### config.mk
export PLATFORM = ihp-sg13g2
export DESIGN_NAME = pocket_call_ctrl
export DESIGN_NICKNAME = d
export VERILOG_FILES = /design/src/rtl/pocket_call_ctrl.sv
export SDC_FILE = /design/constraint.sdc
export NUM_CORES = 1
export LEC_CHECK = 0
export BUFFER_PORTS_ARGS = -buffer_cell sg13g2_buf_2
export CORE_MARGIN = 25
export CORE_UTILIZATION = 45
export DETAILED_ROUTE_END_ITERATION = 8
export PLACE_DENSITY = 0.75
export SETUP_SLACK_MARGIN = 0.02
export SYNTH_ARGS = -nofsm -noshare
export SYNTH_HDL_FRONTEND = slang
export SYNTH_SLANG_ARGS = --single-unit
### constraint.sdc
create_clock -name clk -period 2.2 [get_ports clk]
set_input_delay 0.44 -clock clk [delete_from_list [all_inputs] [get_ports clk]]
set_output_delay 0.44 -clock clk [all_outputs]
set_load 0.05 [all_outputs]
### src/rtl/pocket_call_ctrl.sv
// Pocket-call controller: the player picks a target hole (1..6) with key pulses, locks it, and
// the next pocketed ball is judged against it. Drives the hole number into the overlay (0 = none).
//
// state  | meaning
// IDLE   | no call active, nothing drawn
// SELECT | player choosing a hole, number blinks
// LOCKED | choice confirmed, waiting for a pocketed ball
// RESULT | call judged, locked number shown for RESULT_FRAMES frames

module pocket_call_ctrl #(
   parameter int BLINK_FRAMES  = 16,
   parameter int RESULT_FRAMES = 120,
   parameter int DEFAULT_HOLE  = 1
) (
   input  logic       clk,
   input  logic       resetN,
   input  logic       startOfFrame,
   input  logic       callRequest,
   input  logic       abortCall,
   input  logic       keyLeftP,
   input  logic       keyRightP,
   input  logic       keyEnterP,
   input  logic       ballPocketed,
   input  logic [2:0] pocketedHole,
   output logic [2:0] holeNumber,
   output logic       callLocked,
   output logic       callDone,
   output logic       callSuccess
);

   localparam logic [7:0] BLINK_LAST  = 8'(BLINK_FRAMES - 1);
   localparam logic [7:0] RESULT_LAST = 8'(RESULT_FRAMES - 1);
   localparam logic [2:0] SEL_DEFAULT = 3'(DEFAULT_HOLE);

   typedef enum logic [1:0] {
      ST_IDLE   = 2'd0,
      ST_SELECT = 2'd1,
      ST_LOCKED = 2'd2,
      ST_RESULT = 2'd3
   } state_t;

   state_t     state_q, state_d;
   logic [2:0] sel_q, sel_d;
   logic [7:0] frame_cnt_q, frame_cnt_d;
   logic       blink_on_q, blink_on_d;
   logic [2:0] hole_q, hole_d;
   logic       locked_q, locked_d;
   logic       done_q, done_d;
   logic       success_q, success_d;

   logic       key_any;
   logic       key_move;
   logic [2:0] sel_next;
   logic [2:0] sel_prev;

   assign key_any  = keyLeftP | keyRightP;
   assign key_move = keyLeftP ^ keyRightP;

   // Wrap arithmetic also pulls any out-of-range value back into 1..6.
   always_comb begin
      sel_next = (sel_q >= 3'd6 || sel_q == 3'd0) ? 3'd1 : sel_q + 3'd1;
      sel_prev = (sel_q <= 3'd1 || sel_q > 3'd6)  ? 3'd6 : sel_q - 3'd1;
   end

   always_ff @(posedge clk or negedge resetN) begin
      if (!resetN) begin
         state_q     <= ST_IDLE;
         sel_q       <= SEL_DEFAULT;
         frame_cnt_q <= 8'd0;
         blink_on_q  <= 1'b1;
         hole_q      <= 3'd0;
         locked_q    <= 1'b0;
         done_q      <= 1'b0;
         success_q   <= 1'b0;
      end else begin
         state_q     <= state_d;
         sel_q       <= sel_d;
         frame_cnt_q <= frame_cnt_d;
         blink_on_q  <= blink_on_d;
         hole_q      <= hole_d;
         locked_q    <= locked_d;
         done_q      <= done_d;
         success_q   <= success_d;
      end
   end

   always_comb begin
      state_d     = state_q;
      sel_d       = sel_q;
      frame_cnt_d = frame_cnt_q;
      blink_on_d  = blink_on_q;
      done_d      = 1'b0;
      success_d   = success_q;

      if (abortCall) begin
         state_d     = ST_IDLE;
         frame_cnt_d = 8'd0;
      end else begin
         unique case (state_q)
            ST_IDLE: begin
               if (callRequest) begin
                  state_d     = ST_SELECT;
                  sel_d       = SEL_DEFAULT;
                  frame_cnt_d = 8'd0;
                  blink_on_d  = 1'b1;
                  success_d   = 1'b0;
               end
            end
            ST_SELECT: begin
               if (keyEnterP) begin
                  state_d     = ST_LOCKED;
                  frame_cnt_d = 8'd0;
               end else if (key_any) begin
                  // Any key press restarts the blink with the number visible.
                  frame_cnt_d = 8'd0;
                  blink_on_d  = 1'b1;
                  if (key_move) begin
                     sel_d = keyRightP ? sel_next : sel_prev;
                  end
               end else if (startOfFrame) begin
                  if (frame_cnt_q == BLINK_LAST) begin
                     frame_cnt_d = 8'd0;
                     blink_on_d  = ~blink_on_q;
                  end else begin
                     frame_cnt_d = frame_cnt_q + 8'd1;
                  end
               end
            end
            ST_LOCKED: begin
               if (ballPocketed) begin
                  state_d     = ST_RESULT;
                  done_d      = 1'b1;
                  success_d   = (pocketedHole == sel_q);
                  frame_cnt_d = 8'd0;
               end
            end
            ST_RESULT: begin
               if (startOfFrame) begin
                  if (frame_cnt_q == RESULT_LAST) begin
                     state_d     = ST_IDLE;
                     frame_cnt_d = 8'd0;
                  end else begin
                     frame_cnt_d = frame_cnt_q + 8'd1;
                  end
               end
            end
            default: begin
               state_d     = ST_IDLE;
               frame_cnt_d = 8'd0;
            end
         endcase
      end
   end

   // Outputs are decoded from the next state so they register alongside it.
   always_comb begin
      hole_d   = 3'd0;
      locked_d = 1'b0;
      unique case (state_d)
         ST_IDLE:   hole_d = 3'd0;
         ST_SELECT: hole_d = blink_on_d ? sel_d : 3'd0;
         ST_LOCKED: begin
            hole_d   = sel_d;
            locked_d = 1'b1;
         end
         ST_RESULT: hole_d = sel_d;
         default:   hole_d = 3'd0;
      endcase
   end

   assign holeNumber  = hole_q;
   assign callLocked  = locked_q;
   assign callDone    = done_q;
   assign callSuccess = success_q;

endmodule

* Word-level counts from Yosys, hierarchy flattened
Index checks and enable logic that the tools add are counted.
** Storage, ports and cells
- Word-level logic and storage cells :: 84
- Input bits :: 12
- Register bits after elaboration :: 20
- Memories :: 0
- Bits in writable memories :: 0
- Memory bits (read-only) :: 0
- Latch bits :: 0
** Operators by class
- $lt $le $gt $ge :: 3
- Divide/modulo/power cells :: 0
- Add/sub/neg operators :: 3
- Shift-type cells :: 0
- Reduce and logical (&&, ||, !) cells :: 9
- Bitwise operators :: 4
- Eq/ne operators :: 15
- $mul :: 0
- Multiplexer cells :: 42
** Operators with widths (number)
- 8-bit two-way mux :: 9
- 8-bit one-hot mux with 4 select lines :: 1
- 3-bit two-way mux :: 9
- 1-bit two-way mux :: 12
- 2-bit two-way mux :: 6
- 3-bit inequality test (second input constant) :: 3
- 3-bit one-hot mux with 3 select lines :: 1
- 8-bit by 1-bit adder with 8-bit output (second input constant) :: 1
- 2-bit == test (second input constant) :: 4
- 8-bit by 4-bit == test with 1-bit output (second input constant) :: 1
- 8-bit by 7-bit == test with 1-bit output (second input constant) :: 1
- 2-bit one-hot mux with 4 select lines :: 1
- 4-bit AND reduction :: 2
- 3-bit one-hot mux with 2 select lines :: 1
- 5-bit inequality test (second input constant) :: 1
- 2-bit by 1-bit == test with 1-bit output (second input constant) :: 2
- 2-bit zero test :: 2
- 2-bit inequality test (second input constant) :: 2
- 1-bit one-hot mux with 2 select lines :: 2
- 3-bit by 1-bit adder with 3-bit output (second input constant) :: 1
- 3-bit == test :: 1
- 3-bit greater-or-equal comparator (second input constant) :: 1
- 3-bit > comparator (second input constant) :: 1
- 3-bit by 1-bit less-or-equal comparator with 1-bit output (second input constant) :: 1
- other kinds (8) :: 10

* Depth between registers and ports, before layout
Gate-level depths: netlist (run 1).
- Depth in word-level cells :: 11
- Depth in mapped cells :: 7

* Worst setup path after synthesis (run 1)
OpenSTA, ideal clock, no wires.
- Path type :: input -> register
- Start point :: input port keyEnterP
- End point :: register frame_cnt_q[5]
- Data required time :: 2.071 ns
- Path slack :: 0.860 ns
- Data arrival time :: 1.211 ns
- Stages :: 7
- Cells stage by stage :: buf_8 -> or3_1 -> a21oi_2 -> o21ai_1 -> nor2_2 -> nand4_1 -> o21ai_1
** On the way
- Longest elaborated chain between the ends :: 3
- Elaborated cells between the ends (all ways) :: 5
- Those cells by class :: eq/ne (1); mux (3); reduce/logical (1)
** Ends and longest elaborated chain
- from (decl) :: line 22 : input logic keyEnterP,
- 8-bit two-way mux :: line 110 : if (keyEnterP) begin
- 8-bit one-hot mux with 4 select lines :: line 99 : unique case (state_q)
- 8-bit two-way mux :: line 95 : if (abortCall) begin
- to (signal assigned) :: line 78 : frame_cnt_q <= frame_cnt_d;
- to (decl) :: line 44 : logic [7:0] frame_cnt_q, frame_cnt_d;
Parallel ways exist; a longest one is shown, timed or not.
A chain may end at the register's enable or synchronous reset.

* Worst setup path in the final report (run 1)
- Start point :: input port keyEnterP
- End point :: register frame_cnt_q[3]
Same word-level chain as after synthesis.

==> flow_metrics.env, run 1 <==
export IMPL_status="completed"
export IMPL_syn_inst=158
export IMPL_ir_drop_mv=5.41
export IMPL_timing_final_crit_period_ps=1380
export IMPL_leakagePower_nw=152
export IMPL_yosysUniqueCellTypes=30
export IMPL_antenna_cells=0
export IMPL_cap_violations=0
export IMPL_hold_class="reg -> reg"
export IMPL_root_buffer="buf_4"
export IMPL_layout_common_cells="20 x o21ai_1, 20 x dfrbpq_1, 17 x buf_2"
export IMPL_drcViolationCount=0
export IMPL_via_count=1207
export IMPL_rsz0062_at_grt="false"
export IMPL_finalClockSkew_ps=5.21
export IMPL_dp_hpwl_um=3360
export IMPL_max_freq_mhz=722
export IMPL_tightest_slew_ps=302
export IMPL_globalplace_congestion=0.501
export IMPL_die_y_um=121
export IMPL_drv_fanout=0
export IMPL_clockBufferDepth=2
export IMPL_viasPerCell=6.67
export IMPL_finalCritPeriodShare=0.629
export IMPL_place_ws_ps=626
export IMPL_fp_dieW_um=121
export IMPL_syn_area_mm2=0.00229
export IMPL_grt_pass1_vias=1147
export IMPL_hold_violations=0
export IMPL_cts_tree="done"
export IMPL_routed_wl_um=4210
export IMPL_port_buffers=17
export IMPL_slowest_delay_ps=220
export IMPL_post_drt_wl_per_cell_um=23.3
export IMPL_crit_arrival_ps=1450
export IMPL_r2r_start="state_q[1]"
export IMPL_reg2reg_depth=7
export IMPL_syn_nets=170
export IMPL_finish_utilization=0.520
export IMPL_area_growth_pct=9.03
export IMPL_critPathLaunch="keyEnterP"
export IMPL_crit_type="in -> reg"
export IMPL_tap_cells=0
export IMPL_clock_sinks=20
export IMPL_antenna_found_initial=0
export IMPL_cp_max_fo=6
export IMPL_whs_path_depth=1
export IMPL_io_pins=18
export IMPL_rr_endpoint="frame_cnt_q[3]"
export IMPL_hold_path_end="callSuccess"
export IMPL_rrSetupSlack_ps=950
export IMPL_setup_violations_final=0
export IMPL_cts_made_buffers=5
export IMPL_min_from="callSuccess"
export IMPL_finalSetupTns_ps=0
export IMPL_grt_start_max_net_pins=9
export IMPL_coreArea_mm2=0.00480
export IMPL_worst_slack_ps=816
export IMPL_yosys_warnings=1
export IMPL_cp_cell_sequence="buf_2 > or3_1 > a21o_1 > o21ai_1 > buf_1 > o21ai_1 > o21ai_1"
export IMPL_die_area_mm2=0.0147
export IMPL_dr_first_iter_drc_count=145
export IMPL_post_cts_setup_buffers=0
export IMPL_grt_overflow_total=0
export IMPL_htree_levels=2
export IMPL_drv_slew=0
export IMPL_ctsHoldBuffers=0
export IMPL_slew_headroom=0.879
export IMPL_grt_use_total=0.0439
export IMPL_synth_seq_cells=20
export IMPL_clk_pin_slew_ps=40
export IMPL_insertion_delay_ps=190
export IMPL_cts_repair_resized=0
export IMPL_worstPathRequired_ps=2260
export IMPL_rows=18
export IMPL_start_util=0.477
export IMPL_grt_pass1_wl_um=7010
export IMPL_dr_pass1_iters=4
export IMPL_synth_avg_cell_area_um2=14.5
export IMPL_start_kind="input pin"
export IMPL_p_per_area_mw_per_mm2=316
export IMPL_fin_nets=195
export IMPL_fillers=289
export IMPL_postRouteAntennaNets=0
export IMPL_worstSetupEndpointType="register"
export IMPL_power_mw=0.791
export IMPL_yosysSeqAreaShare=0.428
export IMPL_cpMaxStageDelayCell="o21ai_1"
export IMPL_drive_above_1_share=0.133
export IMPL_crit_top_cell="o21ai_1"
==> kinds of logic (layout without fill, tap and decap cells) <==
logic type | count (synthesis) | in the layout | share of synthesized area
AOI/OAI and AO/OA | 41 | 41 | 0.180
DFF | 20 | 20 | 0.428
muxes | 2 | 2 | 0.0158
and+or+nand+nor | 78 | 78 | 0.307
buffers and inverters | 14 | 37 | 0.0507
xor gates and xnor gates | 3 | 3 | 0.0190
==> power by group <==
part / internal, mW / switching (mW)
logic: 0.0407 / 0.0654
clock network: 0.0834 / 0.0765
registers: 0.514 / 0.00998
total: 0.639 / 0.152
==> cell usage after synthesis <==
cell type / n / area share
dfrbpq_1: 20 / 0.43
o21ai_1: 20 / 0.079
nor2_1: 16 / 0.051
nand2_1: 14 / 0.044
a21oi_1: 9 / 0.036
nand4_1: 8 / 0.038
inv_1: 7 / 0.017
nand2b_1: 7 / 0.028
nor2b_1: 7 / 0.028
nor3_1: 6 / 0.024
a22oi_1: 5 / 0.024
a21o_1: 4 / 0.022
and2_1: 4 / 0.016
buf_1: 3 / 0.0095
nand3_1: 3 / 0.012
nor4_1: 3 / 0.014
a221oi_1: 2 / 0.013
and3_1: 2 / 0.011
and4_1: 2 / 0.013
buf_2: 2 / 0.0079
mux2_1: 2 / 0.016
or2_1: 2 / 0.0079
or3_1: 2 / 0.011
xor2_1: 2 / 0.013
a21oi_2: 1 / 0.0063
buf_4: 1 / 0.0063
buf_8: 1 / 0.010
nand3b_1: 1 / 0.0055
nor2_2: 1 / 0.0048
xnor2_1: 1 / 0.0063
==> registers in the layout, summed over array words and instances, names as in the netlist <==
| register | flops |
|---|---|
| callLocked | 1 |
| callDone | 1 |
| callSuccess | 1 |
| sel_q | 3 |
| frame_cnt_q | 8 |
| blink_on_q | 1 |
| state_q | 2 |
| holeNumber | 3 |
==> area by class of cell <==
| type | instances | area [um2] | share of cell area |
|---|---|---|---|
| repair buffers | 25 | 212 | 0.0850 |
| clock buffers | 5 | 72.6 | 0.0290 |
| multi-input cells | 124 | 1200 | 0.479 |
| flip-flops and latches | 20 | 980 | 0.392 |
| inverters | 7 | 38.1 | 0.0153 |
==> how the worst max path moves through the flow <==
stage                     slack (ps)        endpoint  cells past startpoint
after CTS                        820  frame_cnt_q[3]                      7
after floorplan                  860  frame_cnt_q[5]                      7
after global placement           700   holeNumber[1]                      7
after global routing             710  frame_cnt_q[1]                      7
final                            820  frame_cnt_q[3]                      7
after detailed placement         630  frame_cnt_q[3]                      7
==> stage by stage <==
stage	hold slack [ps]	std cells	instance area, um2
global route	324	181	2500
global placement	300	176	2430
floorplan	282	158	2290
CTS	313	181	2500
detailed placement	303	176	2430
finish	309	181	2500
==> critical path: cells and delay by family <==
family | cells | cell delay [ps]
AOI/OAI and AO/OA | 4 | 530
buffers and inverters | 2 | 270
and+or+nand+nor | 1 | 200
==> layer usage <==
metal | GRT usage | up-vias | wire [um]
Metal5 | 0 | - | 0
Metal4 | 0.00131 | 0 | 199
Metal3 | 0.0649 | 48 | 1820
Metal2 | 0.115 | 539 | 2190
Metal1 | - | 620 | -
No activity file was read; power rests on OpenSTA's default activity.
==> run 2: changes to the inputs <==
--- a/config.mk
+++ b/config.mk
@@ -9,7 +9,7 @@
 export CORE_MARGIN = 25
 export CORE_UTILIZATION = 45
 export DETAILED_ROUTE_END_ITERATION = 8
-export PLACE_DENSITY = 0.75
+export PLACE_DENSITY = 0.78
 export SETUP_SLACK_MARGIN = 0.02
 export SYNTH_ARGS = -nofsm -noshare
 export SYNTH_HDL_FRONTEND = slang
==> constraint.sdc (replaced) <==
create_clock -name clk -period 1.19 [get_ports clk]
set_input_delay 0.238 -clock clk [delete_from_list [all_inputs] [get_ports clk]]
set_output_delay 0.238 -clock clk [all_outputs]
set_load 0.05 [all_outputs]
==> run 2 against run 1 <==
Combinational power increased by 98%. First-iteration DRC count decreased by 21%. Core utilization increased by 3.9 points. Cell area increased by 7.5%. Sequential share of layout area decreased by 2.5 points. Register-to-register slack got worse by 860 ps. Critical path depth decreased by 1. Clock power increased by 84%. Setup slack got worse by 720 ps. Critical path type is now reg -> reg.
==> flow_metrics.env, run 2 (synthesis gave the netlist of run 1 again) <==
export IMPL_status="completed"
export IMPL_dr_first_iter_drc_count=115
export IMPL_postRouteAntennaNets=0
export IMPL_coreArea_mm2=0.00480
export IMPL_placed_area_mm2=0.00254
export IMPL_slew_headroom=0.903
export IMPL_final_cells=200
export IMPL_start_util=0.477
export IMPL_routed_wl_um=4750
export IMPL_reg2reg_depth=6
export IMPL_hold_ws_ps=228
export IMPL_grt_pass1_wl_um=7610
export IMPL_final_cell_area_mm2=0.00269
export IMPL_antenna_cells=0
export IMPL_post_drt_wl_per_cell_um=23.7
export IMPL_cp_num_buf_inv=1
export IMPL_io_pins=18
export IMPL_fillers=279
export IMPL_rrSetupSlack_ps=90
export IMPL_start_kind="register"
export IMPL_cts_tree="done"
export IMPL_finalCritPeriodShare=0.923
export IMPL_hold_violations=0
export IMPL_cpMaxStageDelayCell="dfrbpq_2"
export IMPL_crit_arrival_ps=1150
export IMPL_dp_hpwl_um=3660
export IMPL_final_common_cell="buf_1"
export IMPL_rows=18
export IMPL_regMostFlops="frame_cnt_q"
export IMPL_path_depth=6
export IMPL_fin_nets=214
export IMPL_grt_use_total=0.0467
export IMPL_whs_path_depth=2
export IMPL_viasPerCell=6.51
export IMPL_place_ws_ps=-11.1
export IMPL_worst_slack_ps=91.9
export IMPL_critPathLaunch="frame_cnt_q[2]"
export IMPL_drive_above_1_share=0.180
export IMPL_cts_made_buffers=5
export IMPL_finalSetupTns_ps=0
export IMPL_grt_pass1_vias=1263
export IMPL_root_buffer="buf_4"
export IMPL_cp_top_family="simple AND/OR/NAND/NOR gates"
export IMPL_finalClockSkew_ps=3.91
export IMPL_via_count=1302
export IMPL_largest_reg_flops=8
export IMPL_rsz0062_at_grt="true"
export IMPL_drv_slew=0
export IMPL_cap_violations=0
export IMPL_finish_utilization=0.559
export IMPL_tightest_slew_ps=244
export IMPL_clock_sinks=20
export IMPL_fp_dieW_um=121
export IMPL_layout_common_cells="23 x buf_1, 21 x buf_2, 20 x o21ai_1"
export IMPL_die_area_mm2=0.0147
export IMPL_drv_fanout=0
export IMPL_worstSetupEndpointType="register"
export IMPL_ir_drop_mv=4.19
export IMPL_hold_class="in -> reg"
export IMPL_clk_pin_slew_ps=40
export IMPL_slowest_delay_ps=210
export IMPL_ctsHoldBuffers=0
export IMPL_r2r_start="frame_cnt_q[2]"
export IMPL_die_y_um=121
export IMPL_grt_start_max_net_pins=9
export IMPL_globalplace_congestion=0.497
export IMPL_antenna_found_initial=0
export IMPL_worstPathRequired_ps=1240
export IMPL_htree_levels=2
export IMPL_leakagePower_nw=142
export IMPL_dr_pass1_iters=4
export IMPL_timing_final_crit_period_ps=1100
export IMPL_rr_endpoint="blink_on_q"
export IMPL_tap_cells=0
export IMPL_port_buffers=17
export IMPL_cp_max_fo=4
export IMPL_multiInputGateArea_mm2=0.00123
export IMPL_max_freq_mhz=911
export IMPL_power_mw=1.48
export IMPL_area_growth_pct=17.2
export IMPL_dp_cells=191
export IMPL_p_per_area_mw_per_mm2=553
export IMPL_drcViolationCount=0
export IMPL_endpoint="blink_on_q"
export IMPL_cp_cell_sequence="nand4_1 > nor3_2 > a21o_1 > nand3_1 > buf_1 > a21oi_1"
export IMPL_clockBufferDepth=2
export IMPL_area_sequential_um2=987
export IMPL_grt_overflow_total=0
export IMPL_insertion_delay_ps=190
export IMPL_setup_violations_final=0
export IMPL_crit_type="reg -> reg"
run 2: changes by cell type in the layout (fill, tap and decap cells not counted):
| cell | delta |
|---|---|
| dfrbpq_2 | +4 |
| dfrbpq_1 | -4 |
| nor4_2 | +2 |
| buf_1 | +15 |
| nor4_1 | -2 |
| a21oi_2 | +1 |
| a21oi_1 | -1 |
| nor3_1 | -1 |
| buf_2 | +4 |
| nor3_2 | +1 |
run 2: layout make-up:
cell class,instances,share of cell area
Inverter,7,0.0142
Sequential cell,20,0.368
Multi-Input combinational cell,124,0.458
Clock buffer,5,0.0270
Timing Repair Buffer,44,0.133
run 2: worst min-delay path by stage:
stage                               from             end
after floorplan           frame_cnt_q[2]  frame_cnt_q[2]
after global placement    frame_cnt_q[2]  frame_cnt_q[2]
after detailed placement     callSuccess     callSuccess
after CTS                   ballPocketed        callDone
after global routing        ballPocketed        callDone
final                       ballPocketed        callDone
run 2: what timing repair did:
item | CTS | global route
gates resized for setup | 0 | 10
setup buffers | 0 | 4
setup endpoints to repair | 0 | 8
run 2: where the power goes:
| part | internal [mW] | total (mW) | switching (mW) |
|---|---|---|---|
| Sequential | 0.953 | 0.979 | 0.0254 |
| Combinational | 0.0850 | 0.210 | 0.125 |
| Clock | 0.154 | 0.295 | 0.141 |
| Total | 1.19 | 1.48 | 0.291 |
run 2: metal layers:
metal	up-vias	global-route usage	wire [um]
Metal2	581	0.125	2520
Metal5	-	0	0
Metal1	665	-	-
Metal3	56	0.0686	2000
Metal4	0	0	227
==> run 3: changes to the inputs <==
--- a/config.mk
+++ b/config.mk
@@ -6,10 +6,13 @@
 export NUM_CORES = 1
 export LEC_CHECK = 0
 export BUFFER_PORTS_ARGS = -buffer_cell sg13g2_buf_2
+export CELL_PAD_IN_SITES_DETAIL_PLACEMENT = 0
+export CELL_PAD_IN_SITES_GLOBAL_PLACEMENT = 1
 export CORE_MARGIN = 25
-export CORE_UTILIZATION = 45
+export CORE_UTILIZATION = 40
+export CTS_CLUSTER_SIZE = 4
 export DETAILED_ROUTE_END_ITERATION = 8
-export PLACE_DENSITY = 0.78
+export PLACE_DENSITY = 0.86
 export SETUP_SLACK_MARGIN = 0.02
 export SYNTH_ARGS = -nofsm -noshare
 export SYNTH_HDL_FRONTEND = slang
==> run 3 against run 2 <==
Power down 0.30%. Clock-buffer cell count unchanged. Sequential power barely moved. Via count shrank 1.3%. Sequential cell count stayed put. First-iteration DRC count fell by 26%. Register-to-register slack got worse by 40 ps. Clock power is essentially flat. Global-route usage fell by 0.45 points. Combinational power decreased by 4%. Core utilization shrank 5.4 points. Critical path type unchanged. Largest power group unchanged.
==> flow_metrics.env, run 3 (synthesis gave the netlist of run 1 again) <==
export IMPL_post_drt_wl_per_cell_um=22.5
export IMPL_dr_first_iter_drc_count=85
export IMPL_worstPathRequired_ps=1260
export IMPL_crit_arrival_ps=1210
export IMPL_die_y_um=126
export IMPL_dr_pass1_iters=4
export IMPL_insertion_delay_ps=190
export IMPL_hold_class="in -> reg"
export IMPL_port_buffers=17
export IMPL_wl_metal4_um=172
export IMPL_power_mw=1.48
export IMPL_postRouteAntennaNets=0
export IMPL_grt_start_max_net_pins=9
export IMPL_status="completed"
export IMPL_coreArea_mm2=0.00538
export IMPL_htree_levels=2
export IMPL_dp_hpwl_um=3590
export IMPL_clock_sinks=20
export IMPL_finalClockSkew_ps=5.88
export IMPL_rows=19
export IMPL_antenna_found_initial=0
export IMPL_drive_above_1_share=0.175
export IMPL_dp_cells=192
export IMPL_clockBufferDepth=2
export IMPL_final_common_cell="buf_1"
export IMPL_fin_nets=220
export IMPL_viasPerCell=6.24
export IMPL_max_freq_mhz=876
export IMPL_cts_made_buffers=5
export IMPL_crit_type="reg -> reg"
export IMPL_cp_num_buf_inv=0
export IMPL_cp_max_fo=3
export IMPL_largest_reg_flops=8
export IMPL_fillers=338
export IMPL_cts_tree="done"
export IMPL_antenna_cells=0
export IMPL_routedLengthmetal2_um=2570
export IMPL_setup_violations_final=0
export IMPL_drv_slew=0
export IMPL_start_util=0.426
export IMPL_routed_wl_um=4640
export IMPL_slew_headroom=0.908
export IMPL_tap_cells=0
export IMPL_cap_violations=0
export IMPL_rsz0062_at_grt="true"
export IMPL_fp_dieW_um=126
export IMPL_drcViolationCount=0
export IMPL_placed_area_mm2=0.00255
export IMPL_via_count=1285
export IMPL_grt_pass1_vias=1271
export IMPL_drv_fanout=0
export IMPL_top_layer_used="Metal4"
export IMPL_final_cells=206
export IMPL_clk_pin_slew_ps=40
export IMPL_ir_drop_mv=2.85
export IMPL_timing_final_crit_period_ps=1140
export IMPL_finalCritPeriodShare=0.960
export IMPL_wl_metal3_um=1900
export IMPL_slowest_delay_ps=200
export IMPL_finalSetupTns_ps=0
export IMPL_cp_cell_sequence="nand4_1 > nor3_2 > a21o_1 > nand3_1 > a21oi_2 > nor4_2"
export IMPL_io_pins=18
export IMPL_ctsHoldBuffers=0
export IMPL_grt_pass1_wl_um=7610
export IMPL_cpMaxStageDelayCell="dfrbpq_2"
export IMPL_worstSetupEndpointType="register"
export IMPL_final_cell_area_mm2=0.00272
export IMPL_regMostFlops="frame_cnt_q"
export IMPL_area_growth_pct=18.7
export IMPL_globalplace_congestion=0.511
export IMPL_tightest_slew_ps=231
export IMPL_grt_use_total=0.0422
export IMPL_start_kind="register"
export IMPL_grt_overflow_total=0
export IMPL_hold_violations=0
export IMPL_root_buffer="buf_4"
export IMPL_layout_common_cells="30 x buf_1, 20 x o21ai_1, 20 x buf_2"
export IMPL_die_area_mm2=0.0158
export IMPL_p_per_area_mw_per_mm2=544
export IMPL_leakagePower_nw=174
export IMPL_cp_top_family="simple AND/OR/NAND/NOR gates"
## run 3: changes by cell type in the layout (fill, tap and decap cells not counted)
cell,previous run,this run
buf_1,23,30
buf_2,21,20
dfrbpq_1,16,14
dfrbpq_2,4,6
nor4_1,1,2
nor4_2,2,1
## run 3: path summary, 6_finish.rpt
check	from	slack, ps	endpoint	cells past startpoint
worst max-delay path	frame_cnt_q[0]	50	holeNumber[1]	6
worst min-delay path	ballPocketed	240	callDone	2
worst max register to register	frame_cnt_q[0]	50	holeNumber[1]	6
worst min register to register	frame_cnt_q[7]	310	frame_cnt_q[7]	1
max in group asynchronous	resetN	610	holeNumber[0]	2
min in group asynchronous	resetN	290	frame_cnt_q[7]	1
## run 3: repair_timing
action / CTS / global route
pin swaps: 0 / 10
setup buffers: 0 / 9
resized for setup: 2 / 8
hold endpoints to repair: 0 / 0
setup endpoints to repair: 1 / 5
## run 3: per-layer routing
metal	vias up	global-route usage
Metal3	44	0.0611
Metal1	673	-
Metal5	-	0
Metal2	568	0.114
Metal4	0	0
## run 3: cell type report
cell class,count,area (um2),share of cell area
Sequential cell,20,991,0.364
Clock buffer,5,72.6,0.0267
Multi-Input combinational cell,124,1220,0.448
Timing Repair Buffer,50,399,0.147
Inverter,7,38.1,0.0140
## run 3: metrics by stage
step	setup slack [ps]	util	hold slack, ps
after global placement	14.3	0.473	301
after floorplan	51.7	-	282
after CTS	20.7	0.489	229
final	48.0	0.506	236
after global routing	-19.0	0.506	228
after detailed placement	-52.8	0.473	314
## run 3: power by group
group	internal, mW	switching, mW	total [mW]
clock network	0.154	0.143	0.297
logic	0.0845	0.118	0.202
registers	0.954	0.0263	0.980
total	1.19	0.287	1.48
## run 3: worst register-to-register path, stage delays in order, from the launching register on
cell and delay [ps]:
dfrbpq_2 200, nand4_1 190, nor3_2 180, a21o_1 150
nand3_1 130, a21oi_2 130, nor4_2 50
